## src/rtl/apb_master_pkg.sv

```systemverilog
// Shared types and defaults for the APB master and its wait-state timer.
package apb_master_pkg;

    localparam int unsigned DEF_ADDR_W  = 12;
    localparam int unsigned DEF_DATA_W  = 32;
    localparam int unsigned DEF_TIMEOUT = 255;

    typedef enum logic [1:0] {
        ST_IDLE   = 2'd0,
        ST_SETUP  = 2'd1,
        ST_ACCESS = 2'd2,
        ST_RESP   = 2'd3
    } apb_state_e;

    // Wait counter width; a disabled timeout still gets a 1-bit counter so
    // no zero-width vector is ever declared.
    function automatic int unsigned cnt_width(input int unsigned timeout);
        return (timeout == 0) ? 1 : $clog2(timeout + 1);
    endfunction

endpackage

```

## src/rtl/apb_master_if.sv

```systemverilog
// Command, response and APB-side signals of the APB master, bundled with
// the master (DUT) view and the slave (environment) view.
interface apb_master_if
    import apb_master_pkg::*;
#(
    parameter int unsigned ADDR_W = DEF_ADDR_W,
    parameter int unsigned DATA_W = DEF_DATA_W
) ();

    logic              cmd_valid;
    logic              cmd_ready;
    logic              cmd_write;
    logic [ADDR_W-1:0] cmd_addr;
    logic [DATA_W-1:0] cmd_wdata;

    logic              rsp_valid;
    logic              rsp_ready;
    logic [DATA_W-1:0] rsp_rdata;
    logic              rsp_err;

    logic              tim_psel;
    logic              tim_penable;
    logic              tim_pwrite;
    logic [ADDR_W-1:0] tim_paddr;
    logic [DATA_W-1:0] tim_wdata;
    logic [DATA_W-1:0] tim_rdata;
    logic              tim_pready;

    modport master (
        input  cmd_valid, cmd_write, cmd_addr, cmd_wdata, rsp_ready,
               tim_rdata, tim_pready,
        output cmd_ready, rsp_valid, rsp_rdata, rsp_err,
               tim_psel, tim_penable, tim_pwrite, tim_paddr, tim_wdata
    );

    modport slave (
        output cmd_valid, cmd_write, cmd_addr, cmd_wdata, rsp_ready,
               tim_rdata, tim_pready,
        input  cmd_ready, rsp_valid, rsp_rdata, rsp_err,
               tim_psel, tim_penable, tim_pwrite, tim_paddr, tim_wdata
    );

endinterface

```

## src/rtl/apb_wait_timer.sv

```systemverilog
// Clearable, saturating ACCESS wait-state counter. hit flags the last
// permitted wait cycle (count == TIMEOUT-1); it is held low when TIMEOUT=0.
module apb_wait_timer
    import apb_master_pkg::*;
#(
    parameter int unsigned TIMEOUT = DEF_TIMEOUT
) (
    input  logic clk,
    input  logic rst_n,
    input  logic clr,
    input  logic inc,
    output logic hit
);

    localparam int unsigned CNT_W = cnt_width(TIMEOUT);
    localparam bit          TO_EN = (TIMEOUT != 0);
    localparam logic [CNT_W-1:0] LIMIT = CNT_W'((TIMEOUT == 0) ? 0 : TIMEOUT - 1);

    logic [CNT_W-1:0] cnt;

    // Count wait cycles, clearing on request and stopping at all-ones.
    always_ff @(posedge clk or negedge rst_n) begin
        if (!rst_n) begin
            cnt <= '0;
        end else if (clr) begin
            cnt <= '0;
        end else if (inc && (cnt != '1)) begin
            cnt <= cnt + 1'b1;
        end
    end

    assign hit = TO_EN && (cnt == LIMIT);

endmodule

```

## src/rtl/apb_master.sv

```systemverilog
// Single-outstanding APB master: valid/ready command in, APB SETUP/ACCESS
// transfer on tim_*, read data and timeout status out on a response channel.
// Every output is a register loaded from the value the next state implies.
module apb_master
    import apb_master_pkg::*;
#(
    parameter int unsigned ADDR_W  = DEF_ADDR_W,
    parameter int unsigned DATA_W  = DEF_DATA_W,
    parameter int unsigned TIMEOUT = DEF_TIMEOUT
) (
    input  logic         sys_clk,
    input  logic         sys_rst_n,
    apb_master_if.master bus
);

    apb_state_e state;
    apb_state_e state_nxt;

    logic              accept;
    logic              wait_clr;
    logic              wait_inc;
    logic              wait_hit;

    logic              cmd_ready_q, cmd_ready_d;
    logic              rsp_valid_q, rsp_valid_d;
    logic [DATA_W-1:0] rsp_rdata_q, rsp_rdata_d;
    logic              rsp_err_q,   rsp_err_d;
    logic              psel_q,      psel_d;
    logic              penable_q,   penable_d;
    logic              pwrite_q,    pwrite_d;
    logic [ADDR_W-1:0] paddr_q,     paddr_d;
    logic [DATA_W-1:0] wdata_q,     wdata_d;

    assign accept   = (state == ST_IDLE) && cmd_ready_q && bus.cmd_valid;
    assign wait_clr = (state == ST_SETUP);
    assign wait_inc = (state == ST_ACCESS) && !bus.tim_pready;

    apb_wait_timer #(
        .TIMEOUT (TIMEOUT)
    ) u_wait_timer (
        .clk   (sys_clk),
        .rst_n (sys_rst_n),
        .clr   (wait_clr),
        .inc   (wait_inc),
        .hit   (wait_hit)
    );

    // State and output registers; everything returns to zero / IDLE on reset.
    always_ff @(posedge sys_clk or negedge sys_rst_n) begin
        if (!sys_rst_n) begin
            state       <= ST_IDLE;
            cmd_ready_q <= 1'b0;
            rsp_valid_q <= 1'b0;
            rsp_rdata_q <= '0;
            rsp_err_q   <= 1'b0;
            psel_q      <= 1'b0;
            penable_q   <= 1'b0;
            pwrite_q    <= 1'b0;
            paddr_q     <= '0;
            wdata_q     <= '0;
        end else begin
            state       <= state_nxt;
            cmd_ready_q <= cmd_ready_d;
            rsp_valid_q <= rsp_valid_d;
            rsp_rdata_q <= rsp_rdata_d;
            rsp_err_q   <= rsp_err_d;
            psel_q      <= psel_d;
            penable_q   <= penable_d;
            pwrite_q    <= pwrite_d;
            paddr_q     <= paddr_d;
            wdata_q     <= wdata_d;
        end
    end

    // Transfer sequencing: accept, one SETUP cycle, ACCESS until ready or
    // timeout, then hold the response until it is taken.
    always_comb begin
        state_nxt = state;
        unique case (state)
            ST_IDLE:   if (accept) state_nxt = ST_SETUP;
            ST_SETUP:  state_nxt = ST_ACCESS;
            ST_ACCESS: if (bus.tim_pready || wait_hit) state_nxt = ST_RESP;
            ST_RESP:   if (bus.rsp_ready) state_nxt = ST_IDLE;
            default:   state_nxt = ST_IDLE;
        endcase
    end

    // Next register values. Handshake and bus-phase flags follow the next
    // state so they line up with it; pready beats a same-cycle timeout.
    always_comb begin
        cmd_ready_d = (state_nxt == ST_IDLE);
        rsp_valid_d = (state_nxt == ST_RESP);
        psel_d      = (state_nxt == ST_SETUP) || (state_nxt == ST_ACCESS);
        penable_d   = (state_nxt == ST_ACCESS);
        pwrite_d    = pwrite_q;
        paddr_d     = paddr_q;
        wdata_d     = wdata_q;
        rsp_rdata_d = rsp_rdata_q;
        rsp_err_d   = rsp_err_q;

        if (accept) begin
            pwrite_d = bus.cmd_write;
            paddr_d  = bus.cmd_addr;
            wdata_d  = bus.cmd_wdata;
        end

        if (state == ST_ACCESS) begin
            if (bus.tim_pready) begin
                rsp_rdata_d = pwrite_q ? '0 : bus.tim_rdata;
                rsp_err_d   = 1'b0;
            end else if (wait_hit) begin
                rsp_rdata_d = '0;
                rsp_err_d   = 1'b1;
            end
        end
    end

    assign bus.cmd_ready   = cmd_ready_q;
    assign bus.rsp_valid   = rsp_valid_q;
    assign bus.rsp_rdata   = rsp_rdata_q;
    assign bus.rsp_err     = rsp_err_q;
    assign bus.tim_psel    = psel_q;
    assign bus.tim_penable = penable_q;
    assign bus.tim_pwrite  = pwrite_q;
    assign bus.tim_paddr   = paddr_q;
    assign bus.tim_wdata   = wdata_q;

endmodule

```

## src/flat_wrapper.sv

```systemverilog
// flat-port wrapper written by rule: the top's interface ports become plain ports
module apb_master_flat import apb_master_pkg::*;
#(
    parameter int unsigned ADDR_W  = DEF_ADDR_W,
    parameter int unsigned DATA_W  = DEF_DATA_W,
    parameter int unsigned TIMEOUT = DEF_TIMEOUT
)
  (sys_clk, sys_rst_n, bus_cmd_valid, bus_cmd_write, bus_cmd_addr, bus_cmd_wdata, bus_rsp_ready, bus_tim_rdata, bus_tim_pready, bus_cmd_ready, bus_rsp_valid, bus_rsp_rdata, bus_rsp_err, bus_tim_psel, bus_tim_penable, bus_tim_pwrite, bus_tim_paddr, bus_tim_wdata);
  apb_master_if #(.ADDR_W(ADDR_W), .DATA_W(DATA_W)) bus_i ();
  input  logic sys_clk;
  input  logic sys_rst_n;
  input wire logic [$bits(bus_i.cmd_valid)-1:0] bus_cmd_valid;
  input wire logic [$bits(bus_i.cmd_write)-1:0] bus_cmd_write;
  input wire logic [$bits(bus_i.cmd_addr)-1:0] bus_cmd_addr;
  input wire logic [$bits(bus_i.cmd_wdata)-1:0] bus_cmd_wdata;
  input wire logic [$bits(bus_i.rsp_ready)-1:0] bus_rsp_ready;
  input wire logic [$bits(bus_i.tim_rdata)-1:0] bus_tim_rdata;
  input wire logic [$bits(bus_i.tim_pready)-1:0] bus_tim_pready;
  output wire logic [$bits(bus_i.cmd_ready)-1:0] bus_cmd_ready;
  output wire logic [$bits(bus_i.rsp_valid)-1:0] bus_rsp_valid;
  output wire logic [$bits(bus_i.rsp_rdata)-1:0] bus_rsp_rdata;
  output wire logic [$bits(bus_i.rsp_err)-1:0] bus_rsp_err;
  output wire logic [$bits(bus_i.tim_psel)-1:0] bus_tim_psel;
  output wire logic [$bits(bus_i.tim_penable)-1:0] bus_tim_penable;
  output wire logic [$bits(bus_i.tim_pwrite)-1:0] bus_tim_pwrite;
  output wire logic [$bits(bus_i.tim_paddr)-1:0] bus_tim_paddr;
  output wire logic [$bits(bus_i.tim_wdata)-1:0] bus_tim_wdata;
  assign bus_i.cmd_valid = bus_cmd_valid;
  assign bus_i.cmd_write = bus_cmd_write;
  assign bus_i.cmd_addr = bus_cmd_addr;
  assign bus_i.cmd_wdata = bus_cmd_wdata;
  assign bus_i.rsp_ready = bus_rsp_ready;
  assign bus_i.tim_rdata = bus_tim_rdata;
  assign bus_i.tim_pready = bus_tim_pready;
  assign bus_cmd_ready = bus_i.cmd_ready;
  assign bus_rsp_valid = bus_i.rsp_valid;
  assign bus_rsp_rdata = bus_i.rsp_rdata;
  assign bus_rsp_err = bus_i.rsp_err;
  assign bus_tim_psel = bus_i.tim_psel;
  assign bus_tim_penable = bus_i.tim_penable;
  assign bus_tim_pwrite = bus_i.tim_pwrite;
  assign bus_tim_paddr = bus_i.tim_paddr;
  assign bus_tim_wdata = bus_i.tim_wdata;
  apb_master #(.ADDR_W(ADDR_W), .DATA_W(DATA_W), .TIMEOUT(TIMEOUT)) u_core (.sys_clk(sys_clk), .sys_rst_n(sys_rst_n), .bus(bus_i));
endmodule
```

## config.mk

```make
export PLATFORM = asap7
export DESIGN_NAME = apb_master_flat
export DESIGN_NICKNAME = d
export VERILOG_FILES = /design/src/rtl/apb_master_pkg.sv /design/src/rtl/apb_master_if.sv /design/src/rtl/apb_wait_timer.sv /design/src/rtl/apb_master.sv /design/src/flat_wrapper.sv
export SDC_FILE = /design/constraint.sdc
export NUM_CORES = 1
export LEC_CHECK = 0
export ABC_AREA = 1
export BUFFER_PORTS_ARGS = -buffer_cell BUFx2_ASAP7_75t_R
export CORE_ASPECT_RATIO = 1.2
export CORE_UTILIZATION = 30
export CORNER = TC
export DETAILED_ROUTE_END_ITERATION = 6
export PLACE_DENSITY = 0.52
export SYNTH_ARGS = -nofsm -noshare
export SYNTH_HDL_FRONTEND = slang
export SYNTH_SLANG_ARGS = --single-unit
```

## constraint.sdc

```tcl
# times in ps, capacitances in fF
create_clock -name sys_clk -period 670 [get_ports sys_clk]
set_input_delay 33.5 -clock sys_clk [delete_from_list [all_inputs] [get_ports sys_clk]]
set_output_delay 33.5 -clock sys_clk [all_outputs]
set_load 0.5 [all_outputs]
```

# Yosys cells after proc, flatten, opt, wreduce, memory -nomap -nowiden
# Index checks and enable logic that the tools add are counted.
[op_classes] addsub=1 eq_ne=8 n_mux=11 reduce_logical=12
[op_table] op="$mux W32" n=3
[op_table] op="$mux W8" n=2
[op_table] op="$add A8 B1 Y8 const B" n=1
[op_table] op="$eq A2 B2 Y1 const B" n=4
[op_table] op="$eq A8 B8 Y1 const B" n=1
[op_table] op="$ne A8 B8 Y1 const B" n=1
[op_table] op="$pmux W2 S4" n=1
[op_table] op="$mux W2" n=3
[op_table] op="$eq A2 B1 Y1 const B" n=2
[op_table] op="$logic_and A1 B1 Y1" n=4
[op_table] op="$logic_not A2 Y1" n=2
[op_table] op="$reduce_bool A2 Y1" n=2
[op_table] op="$logic_or A1 B1 Y1" n=2
[op_table] op="$mux W1" n=2
[op_table] op="$reduce_and A2 Y1" n=1
[op_table] op="$logic_not A1 Y1" n=1
[totals] regBits=92 input_bits=82 output_inout_bits=82 wordCells=43

# Logic depth before layout (Yosys ltp)
# Gate-level depths: netlist of run 1.
[logic_depth] word_depth=7 ltp_mapped=7 mapped_depth_nobuf=7

# Modules after synthesis
# A second synthesis of run 1 with hierarchy kept.
[hier_totals] cells_unflattened=496 hier_area_um2=69.809
[modules_own_cells] mod="apb_master" instances=1 cells_each=430 area_each_um2=60.872 seq_area_each_um2=31.843
[modules_own_cells] mod="apb_wait_timer" instances=1 cells_each=66 area_each_um2=8.938 seq_area_each_um2=3.033

# Worst setup path after synthesis of run 1
# OpenSTA, ideal clock, no wires.
[synth_timing] kind="register to register" start="register u_core.u_wait_timer.cnt[5]" end="register u_core.rsp_err_q, in the netlist u_core.bus.rsp_err" setup_time_ps=26.9 arrival_time_ps=213.0 required_time_ps=643.1 path_slack_ps=430.0 stages_incl_launch_ff=8 path_buffers=1 period_less_slack_ps=240.0 cell_sequence="DFFASRHQNx1 -> NOR2x2 -> NAND2x2 -> INVx4 -> NAND2x2 -> AOI21x1 -> BUFx6f -> OAI21x1"
[synth_between] elab_chain_len=3
[synth_rtl] item="start: declaration" line="apb_wait_timer.sv:19" text="logic [CNT_W-1:0] cnt;"
[synth_rtl] item="start signal: assignment" line="apb_wait_timer.sv:28" text="cnt <= cnt + 1'b1;"
[synth_rtl] item="$eq A8 B8 Y1" line="apb_wait_timer.sv:32" text="assign hit = TO_EN && (cnt == LIMIT);"
[synth_rtl] item="$reduce_bool A2 Y1 (no line)"
[synth_rtl] item="$reduce_and A2 Y1 (no line)"
[synth_rtl] item="end signal: assignment" line="apb_master.sv:66" text="rsp_err_q <= rsp_err_d;"
[synth_rtl] item="end: declaration" line="apb_master.sv:27" text="logic rsp_err_q, rsp_err_d;"
# No other way between the ends.
# A chain may end at the register's enable or synchronous reset.

# Worst setup path after layout of run 1
[layout_timing] start="register u_core.state[1]" end="register u_core.rsp_err_q, in the netlist u_core.bus.rsp_err"
[layout_between] elab_chain_len=2
[layout_rtl] item="start: declaration" line="apb_master.sv:16" text="apb_state_e state;"
[layout_rtl] item="start signal: assignment" line="apb_master.sv:62" text="state <= state_nxt;"
[layout_rtl] item="$eq A2 B2 Y1" line="apb_master.sv:107" text="if (state == ST_ACCESS) begin"
[layout_rtl] item="$reduce_and A2 Y1 (no line)"
# No other way between the ends.

==> reports/results.ini, run 1 <==
[drt]
totalWireLength_um=1490
drt-vias-per-instance=5.55
ant_nets=0
drt_iter0_markers=97
remaining_drc_errors=0
first_pass_iters=4
via_count=5204
routed_wire_per_std_cell_um=1.59

[timing]
setup_tns_ps=0
layout_skew_ps=3.66
total_setup_violations_reported_at_the_end_of_the_flow=0
rsz0062_at_grt=false
finalHoldViolations=0
maxSlewViolCount=0
timing_worst_slew_pin_value_ps=237
period_minus_slack_ps=397
layout_setup_ws_ps=273
fmax_ghz=2.52
final_hold_slack_ps=4.65
worst_slew_margin_rel=0.258
layout_worst_path_cycle_share=0.592

[min_path]
hold_start=bus_cmd_addr[2]
hold_end=u_core.bus.tim_paddr[2]
hold_path.class=input pin to register
worstHoldPathCells=3

[cts]
ctsRootBufferMaster=BUFx4
cts_htree_levels=3
cts_tree=built
post_cts_resized=0
clkTransAtPathRegs_ps=27
numClockSinks=92
cts.path.max_buffers=2
clkLatencyLatePin_ps=64
number_of_buffers_inserted_during_clock_tree_synthesis=9

[power]
cell_area_power_density_nw_per_um2=7900
ir_worst_vdd_mv=1.69
p_leak_nw=59.4

[worst_setup_path]
setup.worst_path.end_class=register
timing.reg2reg.worst_path_depth=5
cp_bufs_invs=2
path_delay_family=compound AO/OA/AOI/OAI gates
worstReg2RegEnd=u_core.bus.rsp_err
setup.reg_to_reg.worst_slack_ps=273
crit-reg2reg-launch=u_core.state[1]
cp_data_required_time_ps=716
cp_max_fo=35
crit_path_top_delay_cell=AOI21x1
criticalPathCategory=register to register
slowest_delay_ps=95
arrival_ps=443
start_kind=register
crit_chain=INVx1, NAND2x2, AOI21x1, BUFx3, OAI21x1

[outcome]
status=finished clean

[floorplan]
fp.coreArea_um2=208
die_h_um=18
floorplan.initialDensity=0.308
core.rowCount=58
die_area_um2=276
floorplan.die.width_um=15.3
ios=164

[final_layout]
fillers=1064
antennaDiodeCount=0
drive_gt1_frac=0.387
final_cells=938
layout-area-overhead-vs-synth_pct=43.4
design_area_um2=91.8
final-seq-area_um2=34.9
layout.nets=899
multi_input_comb_area_um2=21.0

[logic_synthesis]
postSynthCellCount=455
synth_area_leaders=DFFASRHQNx1, INVx1, NOR2x1, OAI21x1, AO21x1
ys_seq_elements=92
syn-cell-area_um2=64.0
synth_top_cell_by_area=DFFASRHQNx1
synth_top_cell_area_share=0.545
ys.warnings.count=1
synth_cell_types=25
syn_area_per_cell_um2=0.141
seq_area_frac_synth=0.545

[grt]
globalRouteTotalUtil=0.0660
number_of_global_route_vias_before_repair=4997
pin_count_of_the_biggest_net_entering_global_routing=93
final_global_route_overflow_total=0
grt_first_pass_wirelength_um=2370

[placed_design]
weighted_congestion_reported_at_the_end_of_routability_driven_placement=0.531
postPlaceCellArea_um2=81.3
count_of_port_buffers_added_during_placement=163
detailedPlacementHpwl_um=1050
dp_cells=805
dp_slack_ps=262

[run]
drv.max_cap_violation_count=0

## cell usage after synthesis
cell,instances
OA211x2,1
BUFx2,14
OA21x2,2
BUFx6f,9
OAI21x1,43
OR4x1,32
INVx1,126
NAND3x1,1
INVx3,1
AOI21x1,6
NOR2x2,3
TIEHIx1,1
DFFASRHQNx1,92
NOR2x1,58
OR2x2,1
AO21x1,47
AND4x1,2
AND2x4,1
NOR3x1,1
OR3x1,1
INVx2,1
NAND2x2,5
INVx4,1
AND2x2,3
NAND2x1,3
## worst register-to-register path, stage by stage, from the launching register on
cell         delay, ps
DFFASRHQNx1         81
INVx1               30
NAND2x2             65
AOI21x1             98
BUFx3               78
OAI21x1             27
## layout by cell type, fill, tap and decap left out
cell / synthesis / routed
NAND2x1: 3 / 3
BUFx3: 0 / 3
AND2x2: 3 / 3
OA211x2: 1 / 1
AOI21x1: 6 / 6
BUFx2: 14 / 279
OA21x2: 2 / 2
OR3x1: 1 / 1
BUFx10: 0 / 4
DFFASRHQNx1: 92 / 92
AND4x1: 2 / 2
INVx1: 126 / 126
INVx4: 1 / 2
TIEHIx1: 1 / 92
INVx6: 0 / 1
OAI21x1: 43 / 43
OR2x2: 1 / 1
BUFx4: 0 / 9
AO21x1: 47 / 47
BUFx6f: 9 / 1
OR4x1: 32 / 32
NOR2x2: 3 / 3
NOR2x1: 58 / 58
NAND2x2: 5 / 5
INVx3: 1 / 2
NOR3x1: 1 / 1
INVx2: 1 / 1
NAND3x1: 1 / 1
AND2x4: 1 / 1
## power by group
part	total [mW]	internal (mW)	switching, mW
Clock	0.107	0.0516	0.0559
Sequential	0.307	0.251	0.0558
Combinational	0.311	0.158	0.153
## sequential cells by signal (all words and copies together), names as in the netlist
name,cells
u_core.bus.rsp_valid,1
u_core.bus.cmd_ready,1
u_core.bus.rsp_rdata,32
u_core.bus.tim_paddr,12
u_core.state,2
u_core.bus.tim_wdata,32
u_core.bus.tim_pwrite,1
u_core.bus.rsp_err,1
u_core.u_wait_timer.cnt,8
u_core.bus.tim_psel,1
u_core.bus.tim_penable,1
## logic make-up (layout without fill, tap and decap cells)
kind of cell | after synthesis | after routing | share of synthesized area
buffers and inverters | 152 | 428 | 0.126
DFF | 92 | 92 | 0.545
other | 1 | 92 | 0.000683
and+or+nand+nor | 111 | 111 | 0.170
AOI/OAI and AO/OA | 99 | 99 | 0.159
## final cells by class
class / instances / area share
clock inverters: 3 / 0.00302
repair buffers: 283 / 0.226
tie cells: 92 / 0.0438
flip-flops and latches: 92 / 0.380
well taps: 116 / 0.0368
inverters: 129 / 0.0624
clock buffers: 13 / 0.0189
multi-input cells: 210 / 0.229
## through the flow
step / util / total power [mW]
floorplan: - / 0.515
global placement: 0.391 / 0.610
detailed placement: 0.391 / 0.613
CTS: 0.437 / 0.731
global route: 0.441 / 0.758
finish: 0.441 / 0.725
## per-layer routing
metal / up-vias / routed length (µm) / track usage
M7: - / 0 / 0
M6: 0 / 0 / 0
M5: 0 / 58 / 0.0249
M4: 78 / 167 / 0.0257
M3: 306 / 662 / 0.120
M2: 2802 / 606 / 0.156
M1: 2018 / - / -
## repair_timing
item,4_1_cts,5_1_grt
hold endpoints to repair,110,13
hold buffers,104,13
setup buffers,0,0
## worst max path at each step
stage                          startpoint  slack [ps]                       end  depth (start not counted)
2_1_floorplan  u_core.u_wait_timer.cnt[5]         430        u_core.bus.rsp_err                          7
6_report                  u_core.state[1]         273        u_core.bus.rsp_err                          5
4_1_cts                   u_core.state[1]         273   u_core.bus.rsp_rdata[8]                          5
3_5_place_dp               bus_tim_pready         262   u_core.bus.rsp_rdata[8]                          5
3_3_place_gp               bus_tim_pready         265  u_core.bus.rsp_rdata[10]                          5
5_1_grt                   u_core.state[1]         255        u_core.bus.rsp_err                          5
Note: power is estimated with default switching activity, not from simulation.
==> inputs of run 2 (changes only) <==
--- a/config.mk
+++ b/config.mk
@@ -5,7 +5,7 @@
 export SDC_FILE = /design/constraint.sdc
 export NUM_CORES = 1
 export LEC_CHECK = 0
-export ABC_AREA = 1
+export ABC_AREA = 0
 export BUFFER_PORTS_ARGS = -buffer_cell BUFx2_ASAP7_75t_R
 export CORE_ASPECT_RATIO = 1.2
 export CORE_UTILIZATION = 30
==> constraint.sdc (replaced) <==
# times in ps, capacitances in fF
create_clock -name sys_clk -period 390 [get_ports sys_clk]
set_input_delay 19.5 -clock sys_clk [delete_from_list [all_inputs] [get_ports sys_clk]]
set_output_delay 19.5 -clock sys_clk [all_outputs]
set_load 0.5 [all_outputs]
==> run 2 against run 1 <==
Worst hold slack got worse by 2.4 ps. Non-clock buffer count grew 15. Highest routed layer unchanged. First-iteration DRC count up 67%. Sequential cell count stayed put. Synthesized cell count is 10% lower. Clock skew is 0.73 ps higher. Area after synthesis decreased by 4.4%. Maximum frequency is 30% higher. Cell area is 1.3% lower. Count of clock-buffer cells in the layout down 1. Clock power is 57% higher. Critical endpoint is now u_core.bus.rsp_rdata[12].
==> reports/results.ini, run 2 <==
[drt]
first_pass_iters=4  ; unchanged
route.m4.wl_um=119  ; was 167 µm
totalWireLength_um=1530  ; was 1490 µm
ant_nets=0  ; unchanged
detailroute.wirelength.m3_um=754  ; was 662 µm
routed.top_layer=M5  ; unchanged
drt-vias-per-instance=5.74  ; was 5.55
via_count=5207  ; was 5204
routedLengthm2_um=557  ; was 606 µm
remaining_drc_errors=0  ; unchanged
routed_wire_per_std_cell_um=1.68  ; was 1.59 µm
drt_iter0_markers=162  ; was 97

[worst_setup_path]
crit-reg2reg-launch=u_core.state[1]  ; unchanged
setup.worst_path.end_class=register  ; unchanged
criticalPathCategory=register to register  ; unchanged
arrival_ps=353  ; was 443 ps
cp_max_fo=21  ; was 35
worstReg2RegEnd=u_core.bus.rsp_rdata[12]  ; was u_core.bus.rsp_err
setup.reg_to_reg.worst_slack_ps=85  ; was 273 ps
crit_path_start=u_core.state[1]  ; unchanged
timing.reg2reg.worst_path_depth=4  ; was 5
start_kind=register  ; unchanged
cp_data_required_time_ps=438  ; was 716 ps

[final_layout]
drive_gt1_frac=0.508  ; was 0.387
layout.nets=870  ; was 899
final_cells=907  ; was 938
mostFrequentLayoutCell=BUFx2  ; unchanged
antennaDiodeCount=0  ; unchanged
final_cell_mix=BUFx2, DFFASRHQNx1, TIEHIx1  ; was BUFx2, INVx1, DFFASRHQNx1, TIEHIx1, NOR2x1
layout-area-overhead-vs-synth_pct=48.0  ; was 43.4%

[cts]
cts.path.max_buffers=2  ; unchanged
number_of_buffers_inserted_during_clock_tree_synthesis=9  ; unchanged
cts_setup_buffers=0  ; unchanged
post_cts_hold_buffer_count=118  ; was 104
clkLatencyLatePin_ps=65  ; was 64 ps
post_cts_resized=0  ; unchanged
cts_htree_levels=3  ; unchanged
ctsRootBufferMaster=BUFx4  ; unchanged
cts_tree=built  ; unchanged
numClockSinks=92  ; unchanged
clkTransAtPathRegs_ps=28  ; was 27 ps

[timing]
timing_worst_slew_pin_value_ps=167  ; was 237 ps
period_minus_slack_ps=305  ; was 397 ps
finalHoldViolations=0  ; unchanged
layout_worst_path_cycle_share=0.782  ; was 0.592
total_setup_violations_reported_at_the_end_of_the_flow=0  ; unchanged
final_hold_slack_ps=2.24  ; was 4.65 ps
layout_setup_ws_ps=84.8  ; was 273 ps
rsz0062_at_grt=false  ; unchanged
maxSlewViolCount=0  ; unchanged
layout_skew_ps=4.40  ; was 3.66 ps
fmax_ghz=3.28  ; was 2.52 GHz
worst_slew_margin_rel=0.478  ; was 0.258
setup_tns_ps=0  ; unchanged

[floorplan]
floorplan.initialDensity=0.306  ; was 0.308
fp.coreArea_um2=200  ; was 208 µm²
floorplan.die.width_um=15.0  ; was 15.3 µm
core.rowCount=57  ; was 58
die_area_um2=265  ; was 276 µm²
die_h_um=17.6  ; was 18 µm
ios=164  ; unchanged

[power]
fin_total_pwr_mw=1.26  ; was 725 µW
cell_area_power_density_nw_per_um2=13900  ; was 7900 nW/µm²
p_leak_nw=62.3  ; was 59.4 nW
logic_gate_share_of_total_power=0.455  ; was 0.429
power.share.switching=0.325  ; was 0.365
ir_worst_vdd_mv=2.51  ; was 1.69 mV
pwr-share-seq=0.412  ; was 0.423
power.share.clock=0.133  ; was 0.148
power.switching_uw=410  ; was 265 µW
cellInternalPower_uw=852  ; was 460 µW

[logic_synthesis]
ys_seq_elements=92  ; unchanged
synthArstFlopShare=1.00  ; unchanged
postSynthCellCount=408  ; was 455
syn-cell-area_um2=61.2  ; was 64.0 µm²
synth_top_cell_area_share=0.570  ; was 0.545
synth_top_cells_by_count=DFFASRHQNx1, INVx1, AND2x2, AO21x1, AO221x1  ; was INVx1, DFFASRHQNx1, NOR2x1, AO21x1, OAI21x1
synth_cell_types=25  ; unchanged
seq_area_frac_synth=0.570  ; was 0.545
synth_flop_cell=DFFASRHQNx1  ; unchanged
syn_area_per_cell_um2=0.150  ; was 0.141 µm²
ys.warnings.count=1  ; unchanged
synth_area_leaders=DFFASRHQNx1, AND2x2, AO221x1, AO21x1, INVx1  ; was DFFASRHQNx1, INVx1, NOR2x1, OAI21x1, AO21x1
synthMostInstantiatedCell=DFFASRHQNx1  ; was INVx1
synth_top_cell_by_area=DFFASRHQNx1  ; unchanged

[placed_design]
dp_cells=763  ; was 805
dp_slack_ps=90.6  ; was 262 ps
count_of_port_buffers_added_during_placement=163  ; unchanged
weighted_congestion_reported_at_the_end_of_routability_driven_placement=0.547  ; was 0.531
detailedPlacementHpwl_um=1100  ; was 1050 µm

[min_path]
hold_path.class=input pin to register  ; unchanged
hold_end=u_core.bus.tim_wdata[18]  ; was u_core.bus.tim_paddr[2]
hold_start=bus_cmd_wdata[18]  ; was bus_cmd_addr[2]
worstHoldPathCells=4  ; was 3

[grt]
number_of_global_route_vias_before_repair=5106  ; was 4997
grt_first_pass_wirelength_um=2420  ; was 2370 µm
pin_count_of_the_biggest_net_entering_global_routing=46  ; was 93
final_global_route_overflow_total=0  ; unchanged
globalRouteTotalUtil=0.0710  ; was 0.0660

[run]
drv.max_cap_violation_count=0  ; unchanged

[outcome]
status=finished clean  ; unchanged

## run 2: power groups by stage
stage,registers (mW),clock network (mW),logic (mW)
finish,0.520,0.168,0.574
floorplan,0.519,0,0.363
detailed placement,0.528,0,0.558
global placement,0.528,0,0.551
CTS,0.520,0.172,0.580
global route,0.526,0.180,0.611
## run 2: worst max-delay path by stage
stage	endpoint	cells after the start
floorplan	u_core.bus.rsp_rdata[28]	5
global placement	u_core.bus.rsp_rdata[21]	4
detailed placement	u_core.bus.rsp_rdata[31]	4
CTS	u_core.bus.rsp_rdata[31]	4
global route	u_core.bus.rsp_rdata[15]	4
finish	u_core.bus.rsp_rdata[12]	4
## run 2: per-layer routing
metal / GRT usage / vias up
M4: 0.0203 / 113
M7: 0 / -
M6: 0 / 0
M5: 0.0300 / 0
M2: 0.149 / 2800
M3: 0.148 / 316
M1: - / 1978
## run 2: critical path, stage by stage, from the launching register on
cell and delay (ps):
DFFASRHQNx1 93, INVx1 40, AND4x1 74, BUFx6f 40
AO221x1 32
## run 2: through the flow
| step | util | cell area [µm²] |
|---|---|---|
| floorplan | - | 65.2 |
| global placement | 0.397 | 79.5 |
| detailed placement | 0.397 | 79.5 |
| CTS | 0.449 | 89.9 |
| global route | 0.453 | 90.6 |
| finish | 0.453 | 90.6 |
## run 2: area by class of cell
class,instances,area [µm²]
fillers,1064,110
flip-flops and latches,92,34.9
repair buffers,298,22.0
multi-input cells,204,20.6
tie cells,92,4.02
inverters,91,3.98
well taps,114,3.32
clock buffers,12,1.40
clock inverters,4,0.365
## run 2: cell families after synthesis
kind of cell / count (synthesis) / synth area share
other cells: 1 / 0.000714
simple gates: 106 / 0.156
buf+inv: 111 / 0.0924
compound gates: 97 / 0.179
flops: 92 / 0.570
xor+xnor: 1 / 0.00262
==> inputs of run 3 (changes only) <==
==> constraint.sdc (replaced) <==
# times in ps, capacitances in fF
create_clock -name sys_clk -period 300 [get_ports sys_clk]
set_input_delay 15 -clock sys_clk [delete_from_list [all_inputs] [get_ports sys_clk]]
set_output_delay 15 -clock sys_clk [all_outputs]
set_load 0.5 [all_outputs]
==> run 3 against run 2 <==
Maximum frequency rose by 4.8%. Largest power group unchanged. Sequential cell count did not move. Routed wire length rose by 5.6%. Global-route usage rose by 0.38 points. Total power rose by 33%. Critical path depth rose by 1. Via count rose by 3.9%. Clock skew fell by 0.44 ps. First-iteration DRC count fell by 6.8%.
==> reports/results.ini, run 3 (same netlist as run 2, synthesis figures left out) <==
[floorplan]
die_area_um2=265  ; unchanged
floorplan.die.width_um=15.0  ; unchanged
die_h_um=17.6  ; unchanged
floorplan.initialDensity=0.306  ; unchanged
ios=164  ; unchanged
core.rowCount=57  ; unchanged
fp.coreArea_um2=200  ; unchanged

[final_layout]
final_cell_mix=BUFx2, DFFASRHQNx1, TIEHIx1  ; unchanged
multi_input_comb_area_um2=20.7  ; was 20.6 µm²
finish.utilization=0.473  ; was 0.453
antennaDiodeCount=0  ; unchanged
mostFrequentLayoutCell=BUFx2  ; unchanged
fillers=1061  ; was 1064
layout-area-overhead-vs-synth_pct=54.8  ; was 48.0%
final-seq-area_um2=34.9  ; unchanged
layout.nets=923  ; was 870
drive_gt1_frac=0.539  ; was 0.508

[grt]
globalRouteTotalUtil=0.0748  ; was 0.0710
number_of_global_route_vias_before_repair=5385  ; was 5106
final_global_route_overflow_total=0  ; unchanged
pin_count_of_the_biggest_net_entering_global_routing=40  ; was 46
grt_first_pass_wirelength_um=2520  ; was 2420 µm

[placed_design]
weighted_congestion_reported_at_the_end_of_routability_driven_placement=0.553  ; was 0.547
count_of_port_buffers_added_during_placement=163  ; unchanged
detailedPlacementHpwl_um=1120  ; was 1100 µm

[timing]
total_setup_violations_reported_at_the_end_of_the_flow=0  ; unchanged
setup_tns_ps=0  ; unchanged
timing_worst_slew_pin_value_ps=179  ; was 167 ps
worst_slew_margin_rel=0.440  ; was 0.478
layout_skew_ps=3.96  ; was 4.40 ps
layout_worst_path_cycle_share=0.971  ; was 0.782
finalHoldViolations=0  ; unchanged
maxSlewViolCount=0  ; unchanged
rsz0062_at_grt=false  ; unchanged
period_minus_slack_ps=291  ; was 305 ps
fmax_ghz=3.43  ; was 3.28 GHz

[drt]
routed_wire_per_std_cell_um=1.68  ; about the same
first_pass_iters=4  ; unchanged
totalWireLength_um=1610  ; was 1530 µm
detailroute.wirelength.m3_um=820  ; was 754 µm
routedLengthm2_um=579  ; was 557 µm
drt-vias-per-instance=5.64  ; was 5.74
via_count=5410  ; was 5207
remaining_drc_errors=0  ; unchanged
drt_iter0_markers=151  ; was 162
route.m4.wl_um=119  ; unchanged
ant_nets=0  ; unchanged

[worst_setup_path]
arrival_ps=355  ; was 353 ps
crit_chain=OR4x1, OR5x1, AND2x6, AO221x1, BUFx2  ; was INVx1, AND4x1, BUFx6f, AO221x1
crit_path_top_delay_cell=DFFASRHQNx1  ; unchanged
slowest_delay_ps=72  ; was 93 ps
setup.worst_path.end_class=register  ; unchanged
start_kind=register  ; unchanged
cp_data_required_time_ps=364  ; was 438 ps
criticalPathCategory=register to register  ; unchanged
cp_max_fo=34  ; was 21

[outcome]
status=finished clean  ; unchanged

[cts]
ctsRootBufferMaster=BUFx4  ; unchanged
cts_htree_levels=3  ; unchanged
number_of_buffers_inserted_during_clock_tree_synthesis=9  ; unchanged
clkLatencyLatePin_ps=64  ; was 65 ps
clkTransAtPathRegs_ps=29  ; was 28 ps
numClockSinks=92  ; unchanged
cts.path.max_buffers=2  ; unchanged
cts_tree=built  ; unchanged

[power]
p_leak_nw=66.9  ; was 62.3 nW
cell_area_power_density_nw_per_um2=17700  ; was 13900 nW/µm²
ir_worst_vdd_mv=4.29  ; was 2.51 mV

[min_path]
hold_path.class=input pin to register  ; unchanged

[run]
drv.max_cap_violation_count=0  ; unchanged

-- run 3: area by class of cell --
class                           instances  share of cell area
Tie cell                               92              0.0425
Tap cell                              114              0.0351
Inverter                               91              0.0420
Clock inverter                          2             0.00185
Multi-Input combinational cell        204               0.218
Sequential cell                        92               0.368
Timing Repair Buffer                  351               0.274
Clock buffer                           14              0.0182
-- run 3: worst max-delay path: cells and delay by family (launching register included) --
family / cells / cell delay (ps)
flip-flops: 1 / 72
AO/OA/AOI/OAI: 1 / 36
buffers and inverters: 1 / 20
AND/OR/NAND/NOR: 3 / 160
-- run 3: through the flow --
stage | cell area (µm²) | power (mW) | setup slack [ps] | hold slack, ps | cells
2_1_floorplan | 65.2 | 1.15 | 22.4 | -6.16 | 499
3_3_place_gp | 80.2 | 1.41 | 27.2 | 39.5 | 771
3_5_place_dp | 80.2 | 1.42 | 22.2 | 40.0 | 771
4_1_cts | 93.6 | 1.69 | 6.86 | 0.0215 | 945
5_1_grt | 94.8 | 1.75 | 0.432 | 0.0248 | 960
6_report | 94.8 | 1.68 | 8.76 | 4.20 | 960
-- run 3: what timing repair did --
item	CTS	global route
setup buffers	0	1
endpoints found under the hold margin	123	14
hold buffers	158	14
gates resized for setup	0	1
setup endpoints to repair	0	1
-- run 3: routing by layer --
layer / global-route usage / up-vias / part of all wire
M1: - / 2084 / -
M2: 0.153 / 2903 / 0.36
M3: 0.162 / 311 / 0.51
M4: 0.0198 / 112 / 0.074
M5: 0.0308 / 0 / 0.057
M6: 0 / 0 / 0
M7: 0 / - / 0
-- run 3: power by group --
part / switching [mW] / leakage [nW] / total [mW] / internal, mW
Combinational: 0.356 / 48.9 / 0.788 / 0.432
Sequential: 0.0587 / 15.6 / 0.662 / 0.603
Clock: 0.121 / 2.37 / 0.229 / 0.108
Total: 0.535 / 66.9 / 1.68 / 1.14
-- run 3: final timing paths --
path | startpoint | to | slack (ps) | cells after the start
max in group asynchronous | sys_rst_n | u_core.bus.tim_wdata[14] | 207 | 5
min in group asynchronous | sys_rst_n | u_core.bus.rsp_rdata[16] | 12 | 5
worst min register to register | u_core.u_wait_timer.cnt[7] | u_core.u_wait_timer.cnt[7] | 62 | 1
worst min-delay path | bus_tim_rdata[27] | u_core.bus.rsp_rdata[27] | 4 | 4
worst max register to register | u_core.u_wait_timer.cnt[6] | u_core.bus.rsp_rdata[4] | 9 | 5
worst max-delay path | u_core.u_wait_timer.cnt[6] | u_core.bus.rsp_rdata[4] | 9 | 5
